===== config.mk =====
export PLATFORM = asap7
export DESIGN_NAME = alu32_result_stage
export DESIGN_NICKNAME = d
export VERILOG_FILES = /design/src/rtl/alu32_result_stage.sv
export SDC_FILE = /design/constraint.sdc
export NUM_CORES = 1
export LEC_CHECK = 0
export ABC_AREA = 1
export BUFFER_PORTS_ARGS = -buffer_cell BUFx2_ASAP7_75t_R
export CORE_ASPECT_RATIO = 0.9
export CORE_MARGIN = 1.5
export CORE_UTILIZATION = 27
export CORNER = BC
export CTS_BUF_LIST = BUFx8_ASAP7_75t_R
export CTS_CLUSTER_DIAMETER = 5
export DETAILED_ROUTE_END_ITERATION = 8
export PLACE_DENSITY = 0.57
export SYNTH_ARGS = -nofsm -noshare
export SYNTH_HDL_FRONTEND = slang
export SYNTH_SLANG_ARGS = --single-unit

===== constraint.sdc =====
# times in ps, capacitances in fF
create_clock -name Clk -period 240 [get_ports Clk]
set_input_delay 48 -clock Clk [delete_from_list [all_inputs] [get_ports Clk]]
set_output_delay 48 -clock Clk [all_outputs]
set_load 2 [all_outputs]

===== src/rtl/alu32_result_stage.sv =====
// alu32_result_stage: registered output stage behind the ALU32 logic units.
// Captures result + op tag, derives Zero/Neg flags at capture time, and
// presents them through a valid/ready handshake. A 2-entry skid buffer keeps
// In_Ready flop-driven so consumer backpressure never reaches the ALU
// combinationally.
// Optional feature: define ALU32_RESULT_PARITY_EN to add Out_Par (XOR
// reduction of Out_Data, stored per entry).
module alu32_result_stage #(
    parameter int WIDTH = 32,
    parameter int TAG_W = 4
) (
    input  logic             Clk,
    input  logic             Rst_n,
    input  logic             Flush,
    input  logic [WIDTH-1:0] In_Data,
    input  logic [TAG_W-1:0] In_Tag,
    input  logic             In_Valid,
    output logic             In_Ready,
    output logic [WIDTH-1:0] Out_Data,
    output logic [TAG_W-1:0] Out_Tag,
    output logic             Out_Zero,
    output logic             Out_Neg,
`ifdef ALU32_RESULT_PARITY_EN
    output logic             Out_Par,
`endif
    output logic             Out_Valid,
    input  logic             Out_Ready
);

    localparam logic [1:0] EMPTY = 2'd0;
    localparam logic [1:0] ONE   = 2'd1;
    localparam logic [1:0] TWO   = 2'd2;

    // {zero, neg} for a captured word
    function automatic logic [1:0] calc_flags(input logic [WIDTH-1:0] d);
        return {~|d, d[WIDTH-1]};
    endfunction

    // even parity of a captured word
    function automatic logic calc_par(input logic [WIDTH-1:0] d);
        return ^d;
    endfunction

    logic [1:0] state_q;
    logic [1:0] state_d;

    logic             accept;
    logic             fire;
    logic             load_main_in;
    logic             load_main_skid;
    logic             load_skid;

    // skid entry (older-than-nothing, waits behind main)
    logic [WIDTH-1:0] skid_data_p0;
    logic [TAG_W-1:0] skid_tag_p0;
    logic [1:0]       skid_flags_p0;
    // main entry (presented to the consumer)
    logic [WIDTH-1:0] main_data_p1;
    logic [TAG_W-1:0] main_tag_p1;
    logic [1:0]       main_flags_p1;
`ifdef ALU32_RESULT_PARITY_EN
    logic             skid_par_p0;
    logic             main_par_p1;
`endif

    assign In_Ready  = (state_q != TWO);
    assign Out_Valid = (state_q != EMPTY);
    assign accept    = In_Valid & In_Ready;
    assign fire      = Out_Valid & Out_Ready;

    assign Out_Data  = main_data_p1;
    assign Out_Tag   = main_tag_p1;
    assign Out_Zero  = main_flags_p1[1];
    assign Out_Neg   = main_flags_p1[0];
`ifdef ALU32_RESULT_PARITY_EN
    assign Out_Par   = main_par_p1;
`endif

    // next-state and entry-load decode; Flush overrides everything
    always_comb begin
        state_d        = state_q;
        load_main_in   = 1'b0;
        load_main_skid = 1'b0;
        load_skid      = 1'b0;
        if (Flush) begin
            state_d = EMPTY;
        end else begin
            case (state_q)
                EMPTY: begin
                    if (accept) begin
                        load_main_in = 1'b1;
                        state_d      = ONE;
                    end
                end
                ONE: begin
                    if (accept && fire) begin
                        load_main_in = 1'b1;
                    end else if (accept) begin
                        load_skid = 1'b1;
                        state_d   = TWO;
                    end else if (fire) begin
                        state_d = EMPTY;
                    end
                end
                TWO: begin
                    if (fire) begin
                        load_main_skid = 1'b1;
                        state_d        = ONE;
                    end
                end
                default: state_d = EMPTY;
            endcase
        end
    end

    // control state register
    always_ff @(posedge Clk or negedge Rst_n) begin
        if (!Rst_n) state_q <= EMPTY;
        else        state_q <= state_d;
    end

    // ---- stage p0: skid capture from the input ----
    always_ff @(posedge Clk or negedge Rst_n) begin
        if (!Rst_n) begin
            skid_data_p0  <= '0;
            skid_tag_p0   <= '0;
            skid_flags_p0 <= '0;
`ifdef ALU32_RESULT_PARITY_EN
            skid_par_p0   <= 1'b0;
`endif
        end else if (load_skid) begin
            skid_data_p0  <= In_Data;
            skid_tag_p0   <= In_Tag;
            skid_flags_p0 <= calc_flags(In_Data);
`ifdef ALU32_RESULT_PARITY_EN
            skid_par_p0   <= calc_par(In_Data);
`endif
        end
    end

    // ---- stage p1: main entry, loaded from input or promoted from skid ----
    always_ff @(posedge Clk or negedge Rst_n) begin
        if (!Rst_n) begin
            main_data_p1  <= '0;
            main_tag_p1   <= '0;
            main_flags_p1 <= '0;
`ifdef ALU32_RESULT_PARITY_EN
            main_par_p1   <= 1'b0;
`endif
        end else if (load_main_in) begin
            main_data_p1  <= In_Data;
            main_tag_p1   <= In_Tag;
            main_flags_p1 <= calc_flags(In_Data);
`ifdef ALU32_RESULT_PARITY_EN
            main_par_p1   <= calc_par(In_Data);
`endif
        end else if (load_main_skid) begin
            main_data_p1  <= skid_data_p0;
            main_tag_p1   <= skid_tag_p0;
            main_flags_p1 <= skid_flags_p0;
`ifdef ALU32_RESULT_PARITY_EN
            main_par_p1   <= skid_par_p0;
`endif
        end
    end

endmodule


=== Word-level counts from Yosys, hierarchy flattened ===
Index checks and enable logic that the tools add are counted.

* Bits in registers: 78

* Eq/ne operators: 7
* Muxes and demuxes: 23
* Bitwise logic cells: 2
* Reductions and logical operators: 7

{| class="wikitable"
|+ Operators by type and width
! kind !! count
|-
| $mux 32 || 2
|-
| $reduce_or 32->1 || 1
|-
| $mux 2 || 8
|-
| $mux 1 || 9
|-
| $ne 3x3->1 const B || 3
|-
| $mux 4 || 2
|-
| $pmux 2 s3 || 1
|-
| $ne 4x4->1 const B || 1
|-
| $reduce_and 4->1 || 1
|-
| $reduce_bool 2->1 || 2
|-
| $and 1x1->1 || 2
|-
| $eq 2x1->1 const B || 1
|-
| $eq 2x2->1 const B || 1
|-
| $logic_not 2->1 || 1
|-
| $ne 2x2->1 const B || 1
|-
| $pmux 1 s2 || 1
|-
| $logic_and 1x1->1 || 1
|-
| $logic_not 1->1 || 1
|}

=== Longest topological paths before layout ===
Gate-level depths: netlist of run 1.

* Depth after elaboration: 7
* Mapped depth: 8

=== Worst setup path after synthesis of run 1 ===
Ideal clock, no wire load.

* Kind: register to register
* From: reg state_q[1]
* To: reg main_data_p1[0], in the netlist Out_Data[0]
* Setup time: 15.3 ps
* Arrival: 166.6 ps
* Path slack: 58.2 ps
* Stages on the path, launching flop included: 7
* Path buffers: 1
* Path through: DFFASRHQNx1 -> NAND2x2 -> OAI21x1 -> NAND2x2 -> NAND2x2 -> BUFx6f -> OAI21x1

* Cells in the longest elaborated chain, start to end: 7
* Elaborated cells on any way between the ends: 17
* Classes of those cells: eq/ne (3); mux (8); bitwise (2); reduce/logical (4)

{| class="wikitable"
|+ Ends and longest elaborated chain
! item !! line !! source
|-
| start, declared || 44 || <nowiki>logic [1:0] state_q;</nowiki>
|-
| start signal, assigned || 119 || <nowiki>else state_q <= state_d;</nowiki>
|-
| $reduce_bool 2->1 (*) || 67 || <nowiki>assign Out_Valid = (state_q != EMPTY);</nowiki>
|-
| via Out_Valid || 26 || <nowiki>output logic Out_Valid,</nowiki>
|-
| $and 1x1->1 (*) || 69 || <nowiki>assign fire = Out_Valid & Out_Ready;</nowiki>
|-
| $logic_and 1x1->1 || 96 || <nowiki>if (accept && fire) begin</nowiki>
|-
| $mux 1 || 96 ||
|-
| $pmux 1 s2 || 88 || <nowiki>case (state_q)</nowiki>
|-
| $mux 1 || 85 || <nowiki>if (Flush) begin</nowiki>
|-
| $mux 32 or $reduce_bool 2->1 (tied branches) || n/a ||
|-
| end signal, assigned || 151 || <nowiki>main_data_p1 <= In_Data;</nowiki>
|-
| end signal, assigned || 158 || <nowiki>main_data_p1 <= skid_data_p0;</nowiki>
|-
| end, declared || 58 || <nowiki>logic [WIDTH-1:0] main_data_p1;</nowiki>
|}

The timed path passes the listed nets; every way through them passes the cells marked *.
A chain may end at the register's enable or synchronous reset.

=== Worst setup path after layout of run 1 ===
* From: reg state_q[1]
* To: reg main_data_p1[13], in the netlist Out_Data[13]

* Cells in the longest elaborated chain, start to end: 7
* Elaborated cells on any way between the ends: 17
* Classes of those cells: eq/ne (3); mux (8); bitwise (2); reduce/logical (4)

{| class="wikitable"
|+ Ends and longest elaborated chain
! item !! line
|-
| $ne 2x2->1 or $reduce_bool 2->1 (tied branches) || 66, 67
|-
| $and 1x1->1 (on tied branches) || 68, 69
|-
| $logic_and 1x1->1 || 96
|-
| $mux 1 || 96
|-
| $pmux 1 s2 || 88
|-
| $mux 1 || 85
|-
| $mux 32 or $reduce_bool 2->1 (tied branches) || n/a
|}

Parallel ways exist; a longest one is shown, timed or not.

==> results of run 1 <==
[logic make-up after synthesis]
logic type      count (synthesis)
compound gates                118
buf+inv                        99
flops                          76
other cells                     1
simple gates                   84
[metrics by stage]
stage               utilization [%]  cells
finish                         33.5    640
floorplan                         -    453
CTS                            33.5    640
detailed placement             32.5    624
global route                   33.5    640
global placement               32.5    624
[flip-flops by register name, summed over array words and instances, names as in the netlist]
signal         count
Out_Data          31
skid_data_p0      31
Out_Tag            4
skid_tag_p0        4
main_flags_p1      2
skid_flags_p0      2
state_q            2
[routing by layer]
metal / routed length (um) / share of wire, % / global-route usage (%) / vias up
M3: 554 / 46 / 8.84 / 217
M1: - / - / - / 1434
M7: 0 / 0 / 0 / -
M4: 126 / 10 / 2.76 / 43
M2: 494 / 41 / 11.3 / 2114
M5: 39 / 3.2 / 1.31 / 0
M6: 0 / 0 / 0 / 0
[layout make-up]
class	count	area, um2	share of cell area (%)
Clock buffer	9	1.57	2.28
Clock inverter	7	0.525	0.760
Inverter	80	3.59	5.19
Multi-Input combinational cell	202	21.4	31.0
Sequential cell	76	28.8	41.7
Tap cell	100	2.92	4.22
Tie cell	76	3.32	4.81
Timing Repair Buffer	90	6.94	10.0
[layout by cell type, fill, tap and decap left out, drive strengths merged]
master,instances
OR4,2
BUF,99
TIEHI,76
DFFASRHQN,76
OA21,3
AND2,3
OR2,3
NAND2,15
OAI21,39
AO21,38
AOI21,2
NOR2,60
AND3,1
AOI22,36
INV,87
[final timing paths]
| check | end | start | slack, ps | cells past startpoint |
|---|---|---|---|---|
| worst min register to register | Out_Data[6]$_DFFE_PN0P_ | Out_Data[6]$_DFFE_PN0P_ | 38 | 1 |
| worst max-delay path | Out_Data[13]$_DFFE_PN0P_ | state_q[1]$_DFFE_PN0P_ | 33 | 6 |
| worst max register to register | Out_Data[13]$_DFFE_PN0P_ | state_q[1]$_DFFE_PN0P_ | 33 | 6 |
| max in group asynchronous | skid_tag_p0[0]$_DFFE_PN0P_ | Rst_n | 179 | 2 |
| min in group asynchronous | Out_Data[16]$_DFFE_PN0P_ | Rst_n | 23 | 2 |
| worst min-delay path | Out_Tag[3]$_DFFE_PN0P_ | In_Tag[3] | 18 | 3 |
[worst max-delay path, cell delays in order, from the launching register on]
cell	delay [ps]
DFFASRHQNx1	59
NAND2x1	22
NOR2x1	16
NAND2x2	23
NAND2x2	25
BUFx6f	27
OAI21x1	12
[power by group through the flow]
stage               Combinational (mW)  Clock [mW]  Sequential (mW)
floorplan                        0.547           0            0.929
global placement                 0.705           0            0.949
detailed placement               0.714           0            0.951
CTS                              0.717       0.380            0.942
global route                     0.751       0.396            0.956
finish                           0.706       0.374            0.940
==> metrics.yaml, run 1 <==
status: "finished, final reports clean"
min_period_ps: 207
max_cap_violations: 0
p_per_area_nw_per_um2: 29200
vias: 3808
total_power_mw: 2.02
fp.dieH_um: 16.8
combPwrFrac_pct: 35.0
core_um2: 206
fin_nets: 576
grt_max_degree: 45
post-route-drc-count: 0
final_hold_viol_count: 0
area_delta_synth_final_pct: 21.4
finalWirelength_um: 1220
cts_resized: 0
synth_comb_area_leader: "compound AO/OA/AOI/OAI gates"
ant_nets: 0
synth-seq-cells: 76
netlist.area_leader.share_pct: 50.6
fin_skew_ps: 2.27
leakagePower_nw: 30.4
yosys.cell_count.top_type: "INVx1"
synthesis.area_um2: 56.9
synthXorXnorAreaFrac_pct: 0
required_ps: 267
cts_tree: "built"
setup_slack_ps: 33.3
synth_compound_area_share_pct: 24.0
seq_power_share_pct: 46.5
rsz0062_at_grt: "false"
maxSlewViolCount: 0
grt_pass1_wl_um: 1930
hold_path.class: "in -> reg"
clock_path_buffers: 2
final_area_um2: 69.1
setup_viol: 0
cts_max_level: 3
p_sw_share_pct: 36.2
clock_latency_ps: 42
port_buffers: 80
timing.final.crit_share_pct: 86.1
crit_path_end_kind: "flop"
place_congestion: 0.522
synth_top_cell_by_area: "DFFASRHQNx1"
async_flop_share_pct: 100
clock_sinks: 76
placed_area_um2: 67.0
max_freq_mhz: 4840
whs_ps: 18.3
std_cell_rows: 50
arrival_ps: 234
cts-hold-fix-buffers: 0
first_global_vias: 3615
numCtsBuffers: 9
die-area_um2: 307
cp_max_fo: 16
cts_setup_buffers: 0
dr.first_iter.drc_count: 74
post_synth.cell_area_avg_um2: 0.151
grt.overflow.total: 0
yosysUniqueCellTypes: 23
hpwl_um: 897
drive_above_1_share_pct: 23.0
wl_per_cell_um: 1.90
synthTopCellsByCount: "INVx1 (77), DFFASRHQNx1 (76), NOR2x1 (59), OAI21x1 (39), AO21x1 (38)"
dr.pass1.iters: 3
tns_ps: 0
slew_headroom_pct: 63.8
crit_type: "reg -> reg"
initial_core_util_pct: 27.6
die_x_um: 18.3
clock-root-buffer: "BUFx8"
nFillCells: 1012
grt_use_total_pct: 4.91
yosys_warnings: 1
yosys.area_share.simple_pct: 13.6
via_per_inst: 5.95
io_pins: 81
seq_area_frac_synth_pct: 50.6
tightest_slew_ps: 116
p_int_mw: 1.29
syn_inst: 378
clk_pin_slew_ps: 14
place_ws_ps: 36.9
power_switching_mw: 0.730
synthAdderAreaFrac_pct: 0
clock_power_share_pct: 18.5
synth_area_leaders: "DFFASRHQNx1 (51%), AOI22x1 (9.2%), NOR2x1 (9.1%)"
cp-start-kind: "flop"
diodes: 0
vdd_drop_max_mv: 5.42
synth_flop_cell: "DFFASRHQNx1"
Note: power is estimated with default switching activity, not from simulation.
==> inputs of run 2 (changes only) <==
ABC_AREA = default   (was 1)
PLACE_DENSITY = 0.58   (was 0.57)
==> metrics.yaml, run 2 <==
core_um2: 192  # -7.1%
rsz0062_at_grt: "false"
finalWirelength_um: 1190  # -1.9%
required_ps: 266  # about the same
cts_max_level: 3  # unchanged
grt_max_degree: 38  # -16%
power_switching_mw: 0.435  # -41%
timing.final.crit_share_pct: 87.1  # +0.95 points
layout.cells.most_common: "BUFx2"
p_int_mw: 0.950  # -26%
fin_skew_ps: 1.87  # -0.397 ps
multi_input_area_um2: 19.4  # -9.4%
synth-seq-cells: 76  # unchanged
tns_ps: 0  # unchanged
clock_latency_ps: 40  # about the same
critPathSlowestCell: "DFFASRHQNx1"
min_period_ps: 209  # +2.27 ps
synth_top_cell_by_area: "DFFASRHQNx1"
reg2regPathDepth: 5  # -1
path_cells: "BUFx3 > NOR2x2 > AND4x2 > BUFx6f > AO21x2"
grt.overflow.total: 0  # unchanged
yosys_warnings: 1  # unchanged
leakagePower_nw: 26.3  # -14%
crit_type: "reg -> reg"
dr.first_iter.drc_count: 153  # +110%
grt_use_total_pct: 5.02  # +0.11 points
register_area_um2: 28.8  # unchanged
cp-start-kind: "flop"
cts-hold-fix-buffers: 0  # unchanged
initial_core_util_pct: 27.8  # +0.24 points
yosysUniqueCellTypes: 27  # +17%
fin_nets: 519  # -9.9%
final_hold_viol_count: 0  # unchanged
area_delta_synth_final_pct: 22.4
vias: 3649  # -4.2%
arrival_ps: 235  # about the same
syn_inst: 322  # -15%
crit_start: "state_q[0]$_DFFE_PN0P_"
layout_common_cells: "BUFx2 (80), DFFASRHQNx1 (76), TIEHIx1 (76), NOR2x1 (76), INVx1 (39)"
drive_above_1_share_pct: 34.0  # +11 points
diodes: 0  # unchanged
clock_sinks: 76  # unchanged
cp_max_fo: 36  # +20
setup_slack_ps: 31.1  # -2.27 ps
first_global_vias: 3375  # -6.6%
post-route-drc-count: 0  # unchanged
wl_per_cell_um: 2.06  # +8.6%
slew_headroom_pct: 72.7  # +8.9 points
r2r_start: "state_q[0]$_DFFE_PN0P_"
maxSlewViolCount: 0  # unchanged
r2r_setup_slack_ps: 31  # -2 ps
post_synth.cell_area_avg_um2: 0.166  # +10%
worst-path-buf-inv: 2  # +1
seq_area_frac_synth_pct: 54.0  # +3.4 points
port_buffers: 80  # unchanged
synth_area_leaders: "DFFASRHQNx1 (54%), NOR2x1 (12%), AO221x2 (6.0%)"
vdd_drop_max_mv: 4.58  # -15%
slowest_delay_ps: 55  # -4 ps
die_x_um: 17.8  # -2.7%
place_congestion: 0.517  # -0.92%
netlist.area_leader.share_pct: 54.0  # +3.4 points
place_ws_ps: 28.5  # -8.36 ps
clock_path_buffers: 2  # unchanged
max_cap_violations: 0  # unchanged
cts_tree: "built"
grt_pass1_wl_um: 1850  # -4.3%
setup_viol: 0  # unchanged
fp.dieH_um: 16.3  # -2.6%
via_per_inst: 6.31  # +6.1%
dr.pass1.iters: 4  # +1
tightest_slew_ps: 87.5  # -28.5 ps
max_freq_mhz: 4790  # -1.1%
async_flop_share_pct: 100  # unchanged
clock-root-buffer: "BUFx8"
hold_path.class: "in -> async"
cp.depth: 5  # -1
synth_flop_cell: "DFFASRHQNx1"
synthesis.area_um2: 53.3  # -6.3%
cts_resized: 0  # unchanged
combPwrFrac_pct: 26.6  # -8.4 points
status: "finished, final reports clean"
total_power_mw: 1.38  # -31%
ant_nets: 0  # unchanged
numCtsBuffers: 9  # unchanged
seq_power_share_pct: 46.6  # about the same
die-area_um2: 291  # -5.2%
p_per_area_nw_per_um2: 21200  # -27%
p_sw_share_pct: 31.4  # -4.8 points
crit_end: "skid_data_p0[15]$_DFFE_PN0P_"
synthTopCellsByCount: "DFFASRHQNx1 (76), NOR2x1 (76), INVx1 (39), AO21x2 (30), AO221x2 (20)"
nFillCells: 906  # -10%
io_pins: 81  # unchanged
cts_setup_buffers: 0  # unchanged
critPathTopFamily: "flip-flops"
clock_power_share_pct: 26.8  # +8.3 points
timing.rr.end: "skid_data_p0[15]$_DFFE_PN0P_"
crit_path_end_kind: "flop"
std_cell_rows: 48  # -4.0%
hpwl_um: 888  # -0.98%
clk_pin_slew_ps: 13  # about the same
==> run 2: changes by cell type after synthesis, moves of 17 or more <==
cell and change:
AO21x1 -27, NOR2x1 +17, AO21x2 +30, INVx1 -38, AOI22x1 -36, OAI21x1 -36
AO221x2 +20
==> run 2: cell families after synthesis <==
kind of cell | synth area share [%]
other | 0.0820
DFF | 54.0
buffers and inverters | 9.57
AOI/OAI and AO/OA | 18.8
and+or+nand+nor | 17.6
==> run 2: through the flow <==
| stage | std cells | utilization, % | cell area, um2 | hold slack [ps] |
|---|---|---|---|---|
| after floorplan | 397 | - | 56.6 | 31.1 |
| after CTS | 578 | 34.0 | 65.3 | 18.3 |
| after global routing | 578 | 34.0 | 65.3 | 18.0 |
| after global placement | 563 | 33.0 | 63.2 | 49.9 |
| final | 578 | 34.0 | 65.3 | 17.7 |
| after detailed placement | 563 | 33.0 | 63.2 | 49.5 |
==> run 2: how the worst min path moves through the flow <==
stage	depth (start not counted)	slack, ps	to
finish	1	18	skid_data_p0[11]$_DFFE_PN0P_
global route	2	18	skid_tag_p0[1]$_DFFE_PN0P_
CTS	2	18	state_q[0]$_DFFE_PN0P_
detailed placement	2	49	Out_Data[23]$_DFFE_PN0P_
global placement	2	50	Out_Data[25]$_DFFE_PN0P_
floorplan	0	31	Out_Data[0]$_DFFE_PN0P_
==> run 2: per-layer routing <==
metal / wire length [um] / global-route usage [%] / up-vias
M7: 0 / 0 / -
M6: 0 / 0 / 0
M5: 58 / 1.73 / 0
M4: 134 / 2.31 / 45
M3: 520 / 8.90 / 251
M2: 479 / 11.8 / 2027
M1: - / - / 1326
==> run 2: power groups by stage <==
stage / clock network [mW] / logic [mW] / registers (mW)
global route: 0.391 / 0.390 / 0.652
detailed placement: 0 / 0.371 / 0.655
floorplan: 0 / 0.273 / 0.647
finish: 0.371 / 0.368 / 0.646
CTS: 0.377 / 0.374 / 0.647
global placement: 0 / 0.368 / 0.654
==> run 2: area by class of cell <==
| cell class | instances | area share [%] |
|---|---|---|
| Inverter | 41 | 2.82 |
| Tap cell | 96 | 4.29 |
| Clock inverter | 6 | 0.760 |
| Clock buffer | 9 | 2.41 |
| Tie cell | 76 | 5.09 |
| Timing Repair Buffer | 91 | 10.8 |
| Multi-Input combinational cell | 183 | 29.7 |
| Sequential cell | 76 | 44.1 |
==> inputs of run 3 (changes only) <==
==> constraint.sdc (replaced) <==
# times in ps, capacitances in fF
create_clock -name Clk -period 240 [get_ports Clk]
set_input_delay 24 -clock Clk [delete_from_list [all_inputs] [get_ports Clk]]
set_output_delay 24 -clock Clk [all_outputs]
set_load 2 [all_outputs]
==> metrics.yaml, run 3 (synthesis results as in run 2) <==
status: "finished, final reports clean"
grt.overflow.total: 0  # unchanged
p_int_mw: 0.977  # +2.9%
required_ps: 276  # +10 ps
wl_per_cell_um: 1.98  # -4.0%
placed_area_um2: 63.3  # +0.14%
ant_nets: 0  # unchanged
clock_sinks: 76  # unchanged
critPathSlowestCell: "DFFASRHQNx1"
timing.final.crit_share_pct: 89.3  # +2.2 points
die_x_um: 17.8  # unchanged
nFillCells: 916  # +1.1%
cts_tree: "built"
crit_path_end_kind: "flop"
std_cell_rows: 48  # unchanged
crit_type: "reg -> reg"
fin_skew_ps: 2.38  # +0.516 ps
seq_power_share_pct: 45.7  # -0.9 points
clock-root-buffer: "BUFx8"
arrival_ps: 251  # +15 ps
via_per_inst: 6.24  # -1.2%
max_cap_violations: 0  # unchanged
cts_max_level: 3  # unchanged
clock_latency_ps: 42  # +2 ps
drive_above_1_share_pct: 38.6  # +4.6 points
final_hold_viol_count: 0  # unchanged
layout_common_cells: "BUFx2 (116), DFFASRHQNx1 (76), TIEHIx1 (76), NOR2x1 (76), INVx1 (39)"
whs_ps: 2.02  # -15.6 ps
min_path_cells: 2
top_layer: "M5"
combPwrFrac_pct: 27.0  # +0.4 points
place_ws_ps: 29.2  # +0.750 ps
grt_pass1_wl_um: 1930  # +4.7%
setup_viol: 0  # unchanged
vias: 3829  # +4.9%
p_per_area_nw_per_um2: 20800  # -2.0%
first_global_vias: 3667  # +8.7%
dr.first_iter.drc_count: 119  # -22%
grt_use_total_pct: 5.23  # +0.21 points
final_area_um2: 68.1  # +4.4%
initial_core_util_pct: 27.8  # unchanged
cp_max_fo: 34  # -5.6%
layout.cells.most_common: "BUFx2"
m4_length_um: 150  # +12%
path_cells: "INVx3 > OR4x2 > AND2x4 > AO221x2"
hold_path.class: "in -> reg"
critPathTopFamily: "simple AND/OR/NAND/NOR gates"
slew_headroom_pct: 72.4  # -0.23 points
die-area_um2: 291  # unchanged
io_pins: 81  # unchanged
register_area_um2: 28.8  # unchanged
cp.depth: 4  # -1
p_sw_share_pct: 31.0  # -0.41 points
fp.dieH_um: 16.3  # unchanged
reg2regPathDepth: 4  # -1
hpwl_um: 875  # -1.4%
area_delta_synth_final_pct: 27.7
core_um2: 192  # unchanged
finalWirelength_um: 1220  # +2.0%
clock_power_share_pct: 27.4  # +0.6 points
dr_wl_m3_um: 538  # +3.5%
port_buffers: 80  # unchanged
wl_m2_um: 477  # -0.42%
rsz0062_at_grt: "false"
post-route-drc-count: 0  # unchanged
clk_pin_slew_ps: 14  # about the same
cp-start-kind: "flop"
min_period_ps: 214  # +5.37 ps
max_freq_mhz: 4670  # -2.5%
fin_nets: 554  # +6.7%
grt_max_degree: 35  # -7.9%
r2r_setup_slack_ps: 26  # -5 ps
tightest_slew_ps: 88.2  # +0.727 ps
dr.pass1.iters: 4  # unchanged
numCtsBuffers: 9  # unchanged
power_switching_mw: 0.439  # +0.93%
maxSlewViolCount: 0  # unchanged
setup_slack_ps: 25.7  # -5.37 ps
clock_path_buffers: 2  # unchanged
multi_input_area_um2: 19.4  # unchanged
place_congestion: 0.527  # +1.9%
slowest_delay_ps: 70  # +15 ps
tns_ps: 0  # unchanged
leakagePower_nw: 28.0  # +6.6%
worst-path-buf-inv: 1  # -1
diodes: 0  # unchanged
vdd_drop_max_mv: 4.33  # -5.4%
[run 3: cell types whose count changed in the layout (fill, tap and decap cells not counted), sizes merged]
cell,change
BUF,+36
[run 3: worst paths after layout]
kind / endpoint / startpoint
worst max register to register: Out_Data[15]$_DFFE_PN0P_ / state_q[0]$_DFFE_PN0P_
worst min register to register: Out_Data[0]$_DFFE_PN0P_ / Out_Data[0]$_DFFE_PN0P_
max in group asynchronous: skid_data_p0[2]$_DFFE_PN0P_ / Rst_n
min in group asynchronous: Out_Data[8]$_DFFE_PN0P_ / Rst_n
worst min-delay path: Out_Data[25]$_DFFE_PN0P_ / In_Data[25]
worst max-delay path: Out_Data[15]$_DFFE_PN0P_ / state_q[0]$_DFFE_PN0P_
[run 3: per-stage QoR]
stage	std cells	utilization, %	total power, mW
2_1_floorplan	397	-	0.920
3_3_place_gp	562	33.0	1.02
3_5_place_dp	562	33.0	1.03
4_1_cts	613	35.5	1.43
5_1_grt	614	35.5	1.47
6_report	614	35.5	1.42
[run 3: routing by layer]
layer	vias to the layer above	GRT usage [%]
M1	1397	-
M2	2130	12.0
M3	259	9.26
M4	43	2.89
M5	0	1.56
M6	0	0
M7	-	0
[run 3: layout make-up]
class / count / area share [%]
sequential: 76 / 42.3
multi-input combinational: 183 / 28.5
timing repair buffer: 126 / 14.3
tie: 76 / 4.88
tap: 96 / 4.11
inverter: 41 / 2.70
clock buffer: 10 / 2.57
clock inverter: 6 / 0.685
[run 3: worst reg2reg max path: stages, from the launching register on]
cell and delay (ps):
DFFASRHQNx1 70, INVx3 9, OR4x2 52, AND2x4 39, AO221x2 39
[run 3: what timing repair did]
action,in CTS,in global routing
resized for setup,0,0
hold buffers,35,1
setup buffers,0,0
endpoints found under the hold margin,64,1
[run 3: power by group through the flow]
stage                     registers (mW)  logic, mW  clock network (mW)
final                              0.646      0.382               0.387
after global routing               0.653      0.404               0.408
after CTS                          0.647      0.386               0.395
after detailed placement           0.655      0.371                   0
after global placement             0.655      0.368                   0
after floorplan                    0.647      0.273                   0
